This run uses the IHP SG13G2 PDK with a modified .lib file. The gates' delay, capacitance and power values were changed, so the results differ from those of the original IHP SG13G2. The other PDK files (.lef, .gds, wire RC) are unchanged.

**config.mk**
```make
export PLATFORM = ihp-sg13g2
export DESIGN_NAME = uart_rx
export DESIGN_NICKNAME = d
export VERILOG_FILES = /design/src/rtl/uart_pkg.sv /design/src/rtl/uart_rx_sync.sv /design/src/rtl/uart_rx.sv
export SDC_FILE = /design/constraint.sdc
export NUM_CORES = 1
export LEC_CHECK = 0
export ABC_AREA = 1
export BUFFER_PORTS_ARGS = -buffer_cell sg13g2_buf_2
export CORE_MARGIN = 20
export CORE_UTILIZATION = 50
export CTS_BUF_LIST = sg13g2_buf_4 sg13g2_buf_8
export DETAILED_ROUTE_END_ITERATION = 8
export LIB_FILES = /design/modified/sg13g2_stdcell_typ_1p20V_25C.lib
export PLACE_DENSITY = 0.71
export SLEW_MARGIN = 10
export SYNTH_ARGS = -nofsm -noshare
export SYNTH_HDL_FRONTEND = slang
export SYNTH_SLANG_ARGS = --single-unit
```
**constraint.sdc**
```tcl
create_clock -name clk -period 1.65 [get_ports clk]
set_input_delay 0.165 -clock clk [delete_from_list [all_inputs] [get_ports clk]]
set_output_delay 0.165 -clock clk [all_outputs]
set_load 0.01 [all_outputs]
```
**src/rtl/uart_pkg.sv**
```systemverilog
// Shared definitions for the UART receiver.
//   rx_state_e : receiver FSM state encoding
//   DATA_W     : payload width in bits
//   majority3  : 2-of-3 vote used to resolve each sampled bit
package uart_pkg;

    localparam int DATA_W = 8;

    typedef enum logic [2:0] {
        ST_IDLE,
        ST_START,
        ST_DATA,
        ST_PARITY,
        ST_STOP
    } rx_state_e;

    function automatic logic majority3(input logic a, input logic b, input logic c);
        return (a & b) | (a & c) | (b & c);
    endfunction

endpackage

```
**src/rtl/uart_rx_sync.sv**
```systemverilog
// Input conditioner for the asynchronous serial line.
// Two-flop synchroniser followed by a one-flop history used for falling-edge
// detection. All flops reset to 1 so that reset never looks like a start edge.
//   clk    : receiver clock
//   rst    : asynchronous active-high reset
//   rx_i   : raw asynchronous serial line
//   rx_s_o : synchronised line level
//   fall_o : one-cycle flag, rx_s went 1 -> 0 this cycle
module uart_rx_sync (
    input  logic clk,
    input  logic rst,
    input  logic rx_i,
    output logic rx_s_o,
    output logic fall_o
);

    logic meta_q;
    logic sync_q;
    logic prev_q;

    // NOTE: sequential state uses non-blocking assignments so every flop
    // samples the pre-edge value of its neighbour (a true shift chain).
    always_ff @(posedge clk or posedge rst) begin
        if (rst) begin
            meta_q <= 1'b1;
            sync_q <= 1'b1;
            prev_q <= 1'b1;
        end else begin
            meta_q <= rx_i;
            sync_q <= meta_q;
            prev_q <= sync_q;
        end
    end

    assign rx_s_o = sync_q;
    assign fall_o = prev_q & ~sync_q;

endmodule

```
**src/rtl/uart_rx.sv**
```systemverilog
// Oversampling UART receiver (8 data bits, LSB first, idle-high line).
// Each bit is resolved by a 3-sample majority vote around the bit centre.
// Optional even parity between data and stop bits: define UART_RX_PARITY_EN.
//   Parameters: OVERSAMPLE (8..64) clk cycles per bit, STOP (1 or 2) stop bits.
//   clk       : receiver clock, OVERSAMPLE x baud
//   rst       : asynchronous active-high reset
//   rx        : asynchronous serial line
//   data      : last good byte, held until the next good frame
//   valid     : one-cycle pulse, data updated this cycle
//   frame_err : one-cycle pulse, bad stop (or parity) bit, data unchanged
//   busy      : high while a frame is in progress
module uart_rx
    import uart_pkg::*;
#(
    parameter int OVERSAMPLE = 16,
    parameter int STOP       = 1
) (
    input  logic              clk,
    input  logic              rst,
    input  logic              rx,
    output logic [DATA_W-1:0] data,
    output logic              valid,
    output logic              frame_err,
    output logic              busy
);

    localparam int TICK_W = $clog2(OVERSAMPLE);

    // Sample points: one either side of the centre plus the centre itself.
    localparam logic [TICK_W-1:0] T_S0  = TICK_W'(OVERSAMPLE / 2 - 1);
    localparam logic [TICK_W-1:0] T_S1  = TICK_W'(OVERSAMPLE / 2);
    localparam logic [TICK_W-1:0] T_RES = TICK_W'(OVERSAMPLE / 2 + 1);
    localparam logic [TICK_W-1:0] T_END = TICK_W'(OVERSAMPLE - 1);

`ifdef UART_RX_PARITY_EN
    localparam rx_state_e AFTER_DATA = ST_PARITY;
`else
    localparam rx_state_e AFTER_DATA = ST_STOP;
`endif

    logic rx_s;
    logic fall;

    uart_rx_sync u_sync (
        .clk    (clk),
        .rst    (rst),
        .rx_i   (rx),
        .rx_s_o (rx_s),
        .fall_o (fall)
    );

    rx_state_e         state_q;
    logic [TICK_W-1:0] tick_q;
    logic [2:0]        bit_cnt_q;
    logic              stop_cnt_q;
    logic [1:0]        samp_q;
    logic [DATA_W-1:0] shift_q;
    logic              err_q;
    logic [DATA_W-1:0] data_q;
    logic              valid_q;
    logic              ferr_q;

    // Third sample is the live line value at the resolve tick.
    logic bit_maj;
    assign bit_maj = majority3(samp_q[0], samp_q[1], rx_s);

    always_ff @(posedge clk or posedge rst) begin
        if (rst) begin
            state_q    <= ST_IDLE;
            tick_q     <= '0;
            bit_cnt_q  <= '0;
            stop_cnt_q <= 1'b0;
            samp_q     <= 2'b11;
            shift_q    <= '0;
            err_q      <= 1'b0;
            data_q     <= '0;
            valid_q    <= 1'b0;
            ferr_q     <= 1'b0;
        end else begin
            // NOTE: pulse outputs default low here; a later assignment in the
            // same block overrides it, so they stay high for exactly one cycle.
            valid_q <= 1'b0;
            ferr_q  <= 1'b0;

            if (tick_q == T_S0) samp_q[0] <= rx_s;
            if (tick_q == T_S1) samp_q[1] <= rx_s;

            unique case (state_q)
                ST_IDLE: begin
                    tick_q <= '0;
                    if (fall) state_q <= ST_START;
                end

                ST_START: begin
                    if (tick_q == T_RES && bit_maj) begin
                        // Start bit did not hold low through its centre: glitch.
                        state_q <= ST_IDLE;
                        tick_q  <= '0;
                    end else if (tick_q == T_END) begin
                        state_q   <= ST_DATA;
                        tick_q    <= '0;
                        bit_cnt_q <= '0;
                    end else begin
                        tick_q <= tick_q + TICK_W'(1);
                    end
                end

                ST_DATA: begin
                    if (tick_q == T_RES) shift_q <= {bit_maj, shift_q[DATA_W-1:1]};
                    if (tick_q == T_END) begin
                        tick_q <= '0;
                        if (bit_cnt_q == 3'd7) begin
                            state_q    <= AFTER_DATA;
                            stop_cnt_q <= 1'b0;
                            err_q      <= 1'b0;
                        end else begin
                            bit_cnt_q <= bit_cnt_q + 3'd1;
                        end
                    end else begin
                        tick_q <= tick_q + TICK_W'(1);
                    end
                end

`ifdef UART_RX_PARITY_EN
                ST_PARITY: begin
                    // Even parity: data bits plus parity bit must XOR to 0.
                    if (tick_q == T_RES) err_q <= (^shift_q) ^ bit_maj;
                    if (tick_q == T_END) begin
                        state_q <= ST_STOP;
                        tick_q  <= '0;
                    end else begin
                        tick_q <= tick_q + TICK_W'(1);
                    end
                end
`endif

                ST_STOP: begin
                    if (tick_q == T_RES && stop_cnt_q == 1'(STOP - 1)) begin
                        // Leave mid-bit so the next start edge is never missed.
                        state_q <= ST_IDLE;
                        tick_q  <= '0;
                        if (err_q || !bit_maj) begin
                            ferr_q <= 1'b1;
                        end else begin
                            data_q  <= shift_q;
                            valid_q <= 1'b1;
                        end
                    end else if (tick_q == T_RES) begin
                        err_q  <= err_q | ~bit_maj;
                        tick_q <= tick_q + TICK_W'(1);
                    end else if (tick_q == T_END) begin
                        tick_q     <= '0;
                        stop_cnt_q <= 1'b1;
                    end else begin
                        tick_q <= tick_q + TICK_W'(1);
                    end
                end

                default: begin
                    state_q <= ST_IDLE;
                    tick_q  <= '0;
                end
            endcase
        end
    end

    assign data      = data_q;
    assign valid     = valid_q;
    assign frame_err = ferr_q;
    assign busy      = (state_q != ST_IDLE);

endmodule
```
**ihp-sg13g2_excerpts/config.mk**
```make
# From ihp-sg13g2/config.mk (excerpt)
# The design's config.mk overrides what is set with ?=.
export DONT_USE_CELLS += \
sg13g2_lgcp_1 \
sg13g2_sighold \
sg13g2_slgcp_1 \
sg13g2_dfrbp_2
export CORE_MARGIN ?= 17.5
export PLACE_DENSITY ?= 0.65
export MIN_ROUTING_LAYER    ?= Metal2
export MAX_ROUTING_LAYER    ?= Metal5
```
**ihp-sg13g2_excerpts/tech.lef**
```lef
# From ihp-sg13g2/lef/sg13g2_tech.lef (excerpt)
LAYER Metal2
  TYPE ROUTING ;
  DIRECTION VERTICAL ;
  PITCH 0.48 ;
  WIDTH 0.20 ;
END Metal2
LAYER Metal3
  TYPE ROUTING ;
  DIRECTION HORIZONTAL ;
  PITCH 0.42 ;
  WIDTH 0.20 ;
END Metal3
LAYER Metal4
  TYPE ROUTING ;
  DIRECTION VERTICAL ;
  PITCH 0.48 ;
  WIDTH 0.20 ;
END Metal4
LAYER Metal5
  TYPE ROUTING ;
  DIRECTION HORIZONTAL ;
  PITCH 0.42 ;
  WIDTH 0.20 ;
END Metal5
# From ihp-sg13g2/lef/sg13g2_stdcell.lef (excerpt)
SITE CoreSite
  CLASS CORE ;
  SIZE 0.48 BY 3.78 ;
END CoreSite
```
**ihp-sg13g2_excerpts/setRC.tcl**
```tcl
# From ihp-sg13g2/setRC.tcl (excerpt)
# kohm/um and pF/um, for estimates until the routed wires are extracted.
set_layer_rc -layer Metal2 -resistance 2.53519E-03 -capacitance 1.69121E-04
set_layer_rc -layer Metal3 -resistance 1.54329E-03 -capacitance 1.82832E-04
set_layer_rc -layer Metal4 -resistance 6.31424E-04 -capacitance 1.66454E-04
set_layer_rc -layer Metal5 -resistance 6.84051E-04 -capacitance 8.57431E-05
set_wire_rc -signal -resistance 2.07259E-03 -capacitance 1.73072E-04
set_wire_rc -clock -resistance 2.48603E-03 -capacitance 1.44812E-04
```
**ihp-sg13g2_excerpts/modified/cells.lib**
```liberty
/* modified .lib (not the original values) */
/* Excerpt of the modified library that the flow read. It holds, for a selection of cell families,
   the type with the most instances after synthesis (run 1). Some cells of the worst setup path
   after layout (run 1) are included. Delay tables are given for some arcs of that path, cut to the
   rows and columns near its slews and loads. Of an arc's conditions, only those that set its delay
   on the path are kept. Further tables are examples, with their first few index points only.
   Everything else is left out. */
/* /design/modified/sg13g2_stdcell_typ_1p20V_25C.lib (modified) */
library (sg13g2_stdcell_typ_1p20V_25C) {
  delay_model : table_lookup;
  capacitive_load_unit (1,pf);
  leakage_power_unit : "1pW";
  time_unit : "1ns";
  voltage_unit : "1V";
  nom_voltage : 1.2;
  power_lut_template (POWER_7x7ds1) {
    variable_1 : input_transition_time;
    variable_2 : total_output_net_capacitance;
  }
  lu_table_template (TIMING_DELAY_7x7ds1) {
    variable_1 : input_net_transition;
    variable_2 : total_output_net_capacitance;
  }
  power_lut_template (passive_POWER_7x1ds1) {
    variable_1 : input_transition_time;
  }
  cell (sg13g2_a21oi_2) {
    area : 14.5152;
    cell_leakage_power : 274.735;
    pin (Y) {
      direction : "output";
      function : "!((A1*A2)+B1)";
      timing () {
        related_pin : "B1";
        timing_sense : negative_unate;
        timing_type : combinational;
        when : "(A1 * !A2)";
        cell_rise (TIMING_DELAY_7x7ds1) {
          index_1 ("0.0186, 0.0966, 0.174");
          index_2 ("0.001, 0.0468");
          values ( \
            "0.0679366, 0.299465", \
            "0.111632, 0.359013", \
            "0.137175, 0.416306" \
          );
        }
      }
    }
    pin (A1) {
      direction : "input";
      capacitance : 0.00412726;
    }
    pin (A2) {
      direction : "input";
      capacitance : 0.004317;
    }
    pin (B1) {
      direction : "input";
      capacitance : 0.00400448;
    }
  }
  cell (sg13g2_and2_1) {
    area : 9.072;
    cell_leakage_power : 119.721;
    pin (X) {
      direction : "output";
      function : "(A*B)";
      timing () {
        related_pin : "A";
        timing_sense : positive_unate;
        timing_type : combinational;
        cell_rise (TIMING_DELAY_7x7ds1) {
          index_1 ("0.0186, 0.0966");
          index_2 ("0.001, 0.0234, 0.039");
          values ( \
            "0.0895016, 0.182361, 0.24136", \
            "0.132958, 0.227131, 0.286027" \
          );
        }
      }
    }
    pin (A) {
      direction : "input";
      capacitance : 0.0022883;
    }
    pin (B) {
      direction : "input";
      capacitance : 0.00228251;
    }
  }
  cell (sg13g2_buf_8) {
    area : 23.5872;
    cell_leakage_power : 477.956;
    pin (X) {
      direction : "output";
      function : "A";
      timing () {
        related_pin : "A";
        timing_sense : positive_unate;
        timing_type : combinational;
        cell_rise (TIMING_DELAY_7x7ds1) {
          index_1 ("0.174, 0.3294");
          index_2 ("0.001, 0.1872, 0.312");
          values ( \
            "0.17978, 0.295269, 0.361578", \
            "0.233843, 0.356116, 0.421888" \
          );
        }
      }
    }
    pin (A) {
      direction : "input";
      capacitance : 0.00753789;
    }
  }
  cell (sg13g2_dfrbpq_1) {
    area : 48.9888;
    cell_leakage_power : 576.883;
    pin (Q) {
      direction : "output";
      function : "IQ";
      timing () {
        related_pin : "CLK";
        timing_sense : non_unate;
        timing_type : rising_edge;
        cell_fall (TIMING_DELAY_7x7ds1) {
          index_1 ("0.0186, 0.0966");
          index_2 ("0.001, 0.0234");
          values ( \
            "0.192856, 0.261398", \
            "0.239868, 0.308566" \
          );
        }
      }
    }
    pin (CLK) {
      direction : "input";
      capacitance : 0.00188338;
      internal_power () {
        rise_power (passive_POWER_7x1ds1) {
          index_1 ("0.0186, 0.0966, 0.174");
          values ( \
            "0.00961072, 0.00927463, 0.0092976" \
          );
        }
      }
    }
    pin (D) {
      direction : "input";
      capacitance : 0.000965342;
    }
    pin (RESET_B) {
      direction : "input";
      capacitance : 0.00345893;
    }
    ff (IQ,IQN) {
      clear : "RESET_B'";
      clocked_on : "CLK";
      next_state : "D";
    }
  }
  cell (sg13g2_inv_1) {
    area : 5.4432;
    cell_leakage_power : 45.9923;
    pin (Y) {
      direction : "output";
      function : "!(A)";
    }
    pin (A) {
      direction : "input";
      capacitance : 0.0025807;
    }
  }
  cell (sg13g2_inv_2) {
    area : 7.2576;
    pin (Y) {
      direction : "output";
      function : "!(A)";
      timing () {
        related_pin : "A";
        timing_sense : negative_unate;
        timing_type : combinational;
        cell_rise (TIMING_DELAY_7x7ds1) {
          index_1 ("0.0186, 0.0966");
          index_2 ("0.001, 0.0468");
          values ( \
            "0.0257498, 0.121395", \
            "0.0484754, 0.182471" \
          );
        }
      }
    }
    pin (A) {
      direction : "input";
      capacitance : 0.00510739;
    }
  }
  cell (sg13g2_nand2_1) {
    area : 7.2576;
    cell_leakage_power : 81.2456;
    pin (Y) {
      direction : "output";
      function : "!(A*B)";
    }
    pin (A) {
      direction : "input";
      capacitance : 0.00285707;
    }
    pin (B) {
      direction : "input";
      capacitance : 0.00294834;
    }
  }
  cell (sg13g2_nand2_2) {
    area : 10.8864;
    pin (Y) {
      direction : "output";
      function : "!(A*B)";
      timing () {
        related_pin : "A";
        timing_sense : negative_unate;
        timing_type : combinational;
        cell_fall (TIMING_DELAY_7x7ds1) {
          index_1 ("0.0186, 0.0966, 0.174, 0.3294");
          index_2 ("0.001, 0.0468, 0.078");
          values ( \
            "0.0424713, 0.196585, 0.298327", \
            "0.0744562, 0.259924, 0.362902", \
            "0.0925029, 0.31494, 0.424235", \
            "0.116793, 0.401498, 0.529265" \
          );
        }
      }
    }
    pin (A) {
      direction : "input";
      capacitance : 0.0055357;
    }
    pin (B) {
      direction : "input";
      capacitance : 0.005656;
    }
  }
  cell (sg13g2_nor2_1) {
    area : 7.2576;
    cell_leakage_power : 60.5342;
    pin (Y) {
      direction : "output";
      function : "!(A+B)";
      timing () {
        related_pin : "B";
        timing_sense : negative_unate;
        timing_type : combinational;
        cell_fall (TIMING_DELAY_7x7ds1) {
          index_1 ("0.0186, 0.0966");
          index_2 ("0.001, 0.0234");
          values ( \
            "0.0267652, 0.0899635", \
            "0.0526997, 0.146133" \
          );
        }
      }
      internal_power () {
        related_pin : "B";
        rise_power (POWER_7x7ds1) {
          index_1 ("0.0186, 0.0966");
          index_2 ("0.001, 0.0234, 0.039");
          values ( \
            "0.00229732, 0.00272701, 0.00272959", \
            "0.00221153, 0.00246651, 0.00250304" \
          );
        }
      }
    }
    pin (A) {
      direction : "input";
      capacitance : 0.00316231;
    }
    pin (B) {
      direction : "input";
      capacitance : 0.00303582;
    }
  }
  cell (sg13g2_o21ai_1) {
    area : 9.072;
    cell_leakage_power : 98.7792;
    pin (Y) {
      direction : "output";
      function : "!((A1+A2)*B1)";
      timing () {
        related_pin : "A1";
        timing_sense : negative_unate;
        timing_type : combinational;
        cell_rise (TIMING_DELAY_7x7ds1) {
          index_1 ("0.0186, 0.0966");
          index_2 ("0.001, 0.0234, 0.039");
          values ( \
            "0.0715204, 0.239281, 0.354153", \
            "0.102023, 0.273954, 0.389129" \
          );
        }
      }
      internal_power () {
        related_pin : "B1";
        rise_power (POWER_7x7ds1) {
          index_1 ("0.0186, 0.0966");
          index_2 ("0.001, 0.0234");
          values ( \
            "0.00181245, 0.00236207", \
            "0.00164831, 0.00210947" \
          );
        }
      }
    }
    pin (A1) {
      direction : "input";
      capacitance : 0.00337155;
    }
    pin (A2) {
      direction : "input";
      capacitance : 0.0033406;
    }
    pin (B1) {
      direction : "input";
      capacitance : 0.00320963;
    }
  }
}
```
(results with the modified .lib)
; ---- Use of the excerpt's cells after synthesis (run 1)
[synth_cells_by_type]
columns = cell_type, n, total_area_um2
row1 = dfrbpq_1, 35, 1714.6
row2 = nor2_1, 34, 246.8
row3 = inv_1, 26, 141.5
row4 = o21ai_1, 20, 181.4
row5 = nand2_1, 18, 130.6
row6 = a21oi_2, 5, 72.6
row7 = nand2_2, 3, 32.7
row8 = inv_2, 2, 14.5
row9 = buf_8, 1, 23.6
row10 = and2_1, 1, 9.1
row11 = other types (9), 27, 266.7
row12 = total, 172, 2834.1

; ---- Cell delays on the worst setup path of the routed design (run 1)
; Loads are pin plus wire capacitance. Wire resistance can move a delay away from a plain table lookup.
[layout_path_start]
path_kind = register to register
launch_clock_arrival_ns = 0.3451
[layout_arcs]
columns = cell_type, arc, edges, input_wire_delay_ns, input_transition_ns, load_pF, arc_delay_ns, t_out_ns
row1 = dfrbpq_1, CLK to Q, rise to fall, 0.0000, 0.0537, 0.0098, 0.2410, 0.5861
row2 = inv_2, A to Y, fall to rise, 0.0001, 0.0486, 0.0210, 0.0827, 0.6689
row3 = nand2_2, A to Y, rise to fall, 0.0002, 0.0768, 0.0150, 0.1207, 0.7897
row4 = nor3_2, B to Y, fall to rise, 0.0001, 0.0968, 0.0180, 0.2036, 0.9935
row5 = nand2_2, A to Y, rise to fall, 0.0002, 0.1873, 0.0117, 0.1478, 1.1416
row6 = nor2b_2, A to Y, fall to rise, 0.0001, 0.1089, 0.0345, 0.2022, 1.3439
row7 = buf_8, A to X, rise to rise, 0.0006, 0.2012, 0.0365, 0.2113, 1.5558
row8 = nor2_1, B to Y, rise to fall, 0.0004, 0.0586, 0.0043, 0.0516, 1.6078
row9 = a21oi_2, B1 to Y, fall to rise, 0.0000, 0.0402, 0.0039, 0.0948, 1.7027
[layout_path_end]
t_arrival_ns = 1.7027
t_required_ns = 1.8355
setup_slack_ns = 0.1328

(results with the modified .lib)
==> results by group, run 1 <==
Worst setup path
  • Crit Path Category: reg -> reg
  • CP Launch Type: flop
  • WP data required: around 1.8 ns
  • Crit path DAT: 1.70 ns
  • Crit path max fanout: 8
  • Crit end category: flop

Synth
  • Average size of a mapped cell: 16.5 sq um
  • Synth Net Count: approximately 180
  • Mapped cell area: between 2000 and 3000 sq um
  • Leading area contributor after synthesis: dfrbpq_1
  • Register area share after synthesis: 60.5%
  • Top-count cell post-synth: dfrbpq_1
  • Top post-synthesis cells by count: dfrbpq_1, nor2_1, inv_1
  • #FFs+latches synth: 35
  • Yosys warning total: 1
  • Synth Instances: ~170
  • Synth top area share: roughly three fifths
  • Top_reg_cell synth: dfrbpq_1
  • Top cells by area, synth: dfrbpq_1, nor2_1, o21ai_1, inv_1, nand2_1
  • Synth cell types: 19

Placement
  • GP Congestion: between 0.4 and 0.5
  • I/O Buffers: 13
  • Post-DP HPWL: approximately 3.1 mm
  • DP Area: roughly 3000 sq um
  • Placed insts: around 200

Drt
  • Initial DRT Pass Iterations: 4
  • Routed wire length: 4.16 mm
  • Vias: roughly 1,200
  • DRT antenna net count: 0
  • DRT iter0 DRCs: 71
  • Post-route DRC violation count: 0
  • Avg WL per Cell: between 15 and 20 microns
  • Via density: between 5 and 6

CTS
  • CTS buffer count: 9
  • H-tree depth: 3
  • CTS root buf: buf_4
  • CTS tree: done
  • Clock Tree Buf Depth: 2
  • Clock transition at path regs: ~0.05 ns
  • Clock sink count: 35
  • Worst skew pair latency: 0.35 ns

Die
  • Die width: about 120 microns
  • Tap Count: 0
  • CORE AREA: between 5000 and 6000 sq um
  • Die H: between 100 and 150 microns
  • Row Count: 19
  • Initial Utilization: 52.7%
  • Die area: roughly 13,000 sq um
  • IO Pins: 14

Cells and area
  • Layout Area Growth over Synthesis: 16.1%
  • Inserted Diodes: 0
  • Design Area, Final: between 3000 and 4000 sq um
  • Final Util: slightly above 60%
  • Nets: roughly 220
  • Ratio of cells with drive above 1 in the final layout: 21.9%
  • Finished Layout Cells: ~220

Power and ir drop
  • Power Density: approximately 600 nW/um^2
  • Leakage: about 140 nW
  • VDD IR max: about 0.005 V

Hold path
  • Min-delay worst type: reg -> reg

STA
  • Measured slew at the worst slew-check pin: around 0.32 ns
  • Fin crit share: between 90 and 100%
  • RSZ-0062 raised after global routing: false
  • Skew final: ~0.0052 ns
  • Setup Viol. Count Final: 0
  • Max-slew violation count: 0
  • Max-slew headroom: 87.3%
  • Max-fanout violation count: 0
  • Fmax: approximately 0.66 GHz
  • Hold_ws: 0.251 ns
  • Final Hold Fails: 0
  • Setup TNS: 0 ns
  • Min Tclk post-route: roughly 1.5 ns

GRT
  • Number of global-route vias before repair: ~1,200
  • First-pass GRT wire length: 6.97 mm
  • GRT Overall Usage: 4.68%
  • Initial antenna violation count: 0
  • Pin count of the biggest net entering global routing: 9
  • Total gr overflow: 0

Job
  • Max_cap viols: 0

Status
  • Outcome: completed
[metrics by stage]
step	power (W)	setup WS [ns]
global placement	0.00154	0.170
floorplan	0.00147	0.239
detailed placement	0.00155	0.0720
finish	0.00197	0.133
global route	0.00207	0.00767
CTS	0.00195	0.0561
[sequential cells by signal, summed over array words and instances, names as in the netlist]
signal and flops:
tick_q 4, u_sync.meta_q 1, u_sync.rx_s_o 1, shift_q 8, valid 1, bit_cnt_q 3, samp_q 2, stop_cnt_q 1
err_q 1, u_sync.prev_q 1, state_q 3, data 8, frame_err 1
[power breakdown]
part	total (W)	internal [W]	switching, W
Clock	0.000403	0.000243	0.000160
Combinational	0.000328	0.000144	0.000184
Sequential	0.00124	0.00118	0.0000603
Total	0.00197	0.00156	0.000404
[critical path, cell delays in order, from the launching register on]
cell and delay (ns):
dfrbpq_1 0.24, inv_2 0.08, nand2_2 0.12, nor3_2 0.20, nand2_2 0.15, nor2b_2 0.20, buf_8 0.21, nor2_1 0.05
a21oi_2 0.09
[layout by cell type, fill, tap and decap left out]
cell and instances:
nor3_1 7, nand2b_1 1, buf_1 12, nor3_2 3
o21ai_1 20, dfrbpq_1 35, nor2b_1 4, inv_4 2
nor2_1 31, nand3_1 3, inv_1 31, buf_2 15
a21oi_2 5, nor2_2 3, nand2_1 17, dlygate4sd3_1 1
buf_8 3, a21oi_1 5, inv_2 2, and2_1 1
nor2b_2 1, buf_4 9, nand2_2 4
[timing repair]
action / CTS / global route
setup buffers: 0 / 4
endpoints found under the hold margin: 1 / 0
hold buffers: 1 / 0
setup endpoints to repair: 0 / 16
resized for setup: 0 / 13
[cells by family after synthesis]
logic type	count (synthesis)	synth area share, %
AOI/OAI and AO/OA	30	10.6
buffers and inverters	32	7.43
DFF	35	60.5
and+or+nand+nor	75	21.5
[worst paths after layout]
path	slack (ns)	end	from	cells past startpoint
worst max-delay path	0.13	data[3]$_DFFE_PP0P_	tick_q[2]$_DFF_PP0_	8
worst min-delay path	0.25	u_sync.rx_s_o$_DFF_PP1_	u_sync.meta_q$_DFF_PP1_	0
worst max register to register	0.13	data[3]$_DFFE_PP0P_	tick_q[2]$_DFF_PP0_	8
worst min register to register	0.25	u_sync.rx_s_o$_DFF_PP1_	u_sync.meta_q$_DFF_PP1_	0
max in group asynchronous	0.96	u_sync.prev_q$_DFF_PP1_	rst	3
min in group asynchronous	0.28	data[2]$_DFFE_PP0P_	rst	2
[per-layer routing]
metal,part of all wire (%),global-route usage (%),vias to the layer above,wire length [microns]
Metal1,-,-,654,-
Metal3,42,7.17,17,1760
Metal2,55,11.9,539,2290
Metal4,2.7,0.354,2,111
Metal5,0.048,0,-,2
[cell type report]
type,count,area [sq um]
Clock buffer,9,131
Clock inverter,5,27.2
Fill cell,288,2090
Inverter,30,178
Multi-Input combinational cell,105,931
Sequential cell,35,1710
Timing Repair Buffer,31,310
(Power assumes the default switching activity.)
==> inputs of run 2 (changes only) <==
Settings changed: PLACE_DENSITY 0.71 to 0.69.
(results with the modified .lib)
==> results by group, run 2 (synthesized netlist as in run 1, its figures left out) <==
STA
  • Fmax: 0.664 GHz (+0.71%)
  • Max-slew violation count: 0 (unchanged)
  • Skew final: 0.0110 ns (+0.00581 ns)
  • RSZ-0062 raised after global routing: true
  • Max-fanout violation count: 0 (unchanged)
  • Fin crit share: 91.3% (-0.65 points)
  • Hold_ws: 0.258 ns (+0.00680 ns)
  • Min Tclk post-route: 1.51 ns (-0.0107 ns)
  • Final Hold Fails: 0 (unchanged)
  • Measured slew at the worst slew-check pin: 0.343 ns (+0.0240 ns)
  • Max-slew headroom: 86.3% (-0.96 points)
  • Setup Viol. Count Final: 0 (unchanged)
  • Setup TNS: 0 ns (unchanged)

Cells and area
  • Commonest non-fill, non-tap cell in the layout: dfrbpq_1
  • Fillers: 286 (-0.69%)
  • Most frequent cells in the layout: dfrbpq_1, nor2_1, inv_1, o21ai_1, buf_1
  • Multi-input gate area: 924 sq um (-0.78%)
  • Layout Area Growth over Synthesis: 16.3%
  • Inserted Diodes: 0 (unchanged)
  • Ratio of cells with drive above 1 in the final layout: 20.5% (-1.4 points)
  • Nets: 220 (+2.3%)
  • Register area: 1710 sq um (unchanged)

Worst setup path
  • R2r setup slk: 0.14 ns (about the same)
  • Crit Path Category: reg -> reg
  • Worst reg-to-reg path cell count: 8 (unchanged)
  • Worst R2R End: data[0]$_DFFE_PP0P_
  • Crit path max fanout: 6 (-2)
  • Crit end category: flop
  • Reg-to-reg startpoint: u_sync.rx_s_o$_DFF_PP1_
  • WP data required: 1.84 ns (about the same)
  • CP Launch Type: flop
  • Crit path DAT: 1.69 ns (about the same)

GRT
  • GRT Overall Usage: 4.79% (+0.11 points)
  • First-pass GRT wire length: 7.21 mm (+3.4%)
  • Number of global-route vias before repair: 1,227 (-0.65%)
  • Pin count of the biggest net entering global routing: 9 (unchanged)
  • Initial antenna violation count: 0 (unchanged)
  • Total gr overflow: 0 (unchanged)

CTS
  • Clock transition at path regs: 0.06 ns (about the same)
  • CTS tree: done
  • H-tree depth: 3 (unchanged)
  • Clock Tree Buf Depth: 2 (unchanged)
  • Clock sink count: 35 (unchanged)
  • CTS root buf: buf_4
  • CTS buffer count: 9 (unchanged)
  • Worst skew pair latency: 0.35 ns (about the same)

Drt
  • Routed wire length: 4.37 mm (+5.1%)
  • DR WL Metal3: 1.79 mm (+1.4%)
  • Initial DRT Pass Iterations: 4 (unchanged)
  • Via density: 5.51 (-2.3%)
  • Wire length on Metal4: 152 microns (+37%)
  • Post-route DRC violation count: 0 (unchanged)
  • DRT antenna net count: 0 (unchanged)
  • WL Metal2: 2.44 mm (+6.6%)
  • Avg WL per Cell: 19.9 microns (+2.7%)
  • Vias: 1,212 (unchanged)
  • DRT iter0 DRCs: 75 (+5.6%)

Power and ir drop
  • Power Density: 599 nW/um^2 (+0.12%)
  • VDD IR max: 0.00589 V (+18%)
  • Leakage: 144 nW (+0.81%)

Placement
  • GP Congestion: 0.496 (+4.4%)
  • I/O Buffers: 13 (unchanged)
  • Post-DP HPWL: 3.21 mm (+2.5%)

Job
  • Max_cap viols: 0 (unchanged)

Status
  • Outcome: completed

Die
  • IO Pins: 14 (unchanged)
  • Die area: 13,300 sq um (unchanged)
  • Die width: 115 microns (unchanged)
  • Initial Utilization: 52.7% (unchanged)
  • Die H: 115 microns (unchanged)
  • Row Count: 19 (unchanged)
  • CORE AREA: 5380 sq um (unchanged)
  • Tap Count: 0 (unchanged)

Hold path
  • Min-delay worst type: in -> async
[run 2: metal layers]
layer   vias to the layer above  share of wire (%)  track usage [%]
Metal1                      663                  -                -
Metal2                      519                 56             12.5
Metal3                       30                 41             7.30
Metal4                        0                3.5           0.0354
Metal5                        -                  0                0
[run 2: cell type report]
| type | count | area share [%] |
|---|---|---|
| timing repair buffer | 36 | 9.74 |
| multi-input combinational | 105 | 28.0 |
| clock inverter | 5 | 0.826 |
| inverter | 30 | 5.45 |
| clock buffer | 9 | 3.96 |
| sequential | 35 | 52.0 |
[run 2: metrics by stage]
stage | power, W | cell area (sq um) | utilization [%] | setup WS, ns | std cells
floorplan | 0.00147 | 2830 | - | 0.239 | 172
global placement | 0.00154 | 3040 | 56.5 | 0.172 | 199
detailed placement | 0.00156 | 3040 | 56.5 | 0.0807 | 199
CTS | 0.00197 | 3210 | 59.8 | 0.0655 | 214
global route | 0.00208 | 3300 | 61.3 | -0.0150 | 220
finish | 0.00197 | 3300 | 61.3 | 0.144 | 220
[run 2: critical path: stages (launching register included)]
cell      delay, ns
dfrbpq_1       0.26
inv_1          0.09
nor2b_1        0.16
nor2_1         0.09
nor2_1         0.14
nor2b_2        0.25
buf_2          0.22
nand2_2        0.09
o21ai_1        0.04
[run 2: repair_timing]
action                                 4_1_cts  5_1_grt
setup buffers                                0        6
setup endpoints to repair                    0       17
hold buffers                                 1        0
resized for setup                            0        9
endpoints found under the hold margin        1        0
[run 2: where the power goes]
part           total, W  switching [W]  internal [W]
Clock          0.000407       0.000164      0.000243
Sequential      0.00124      0.0000602       0.00118
Combinational  0.000330       0.000190      0.000140
Total           0.00197       0.000414       0.00156
[run 2: worst max-delay path by stage]
stage	to	startpoint	cells after the start	slack [ns]
after floorplan	data[0]$_DFFE_PP0P_	state_q[0]$_DFFE_PP0P_	8	0.24
after global placement	data[6]$_DFFE_PP0P_	tick_q[2]$_DFF_PP0_	8	0.17
after detailed placement	data[5]$_DFFE_PP0P_	tick_q[2]$_DFF_PP0_	8	0.08
after CTS	data[5]$_DFFE_PP0P_	tick_q[2]$_DFF_PP0_	8	0.07
after global routing	data[0]$_DFFE_PP0P_	state_q[2]$_DFFE_PP0P_	8	-0.02
final	data[0]$_DFFE_PP0P_	u_sync.rx_s_o$_DFF_PP1_	8	0.14
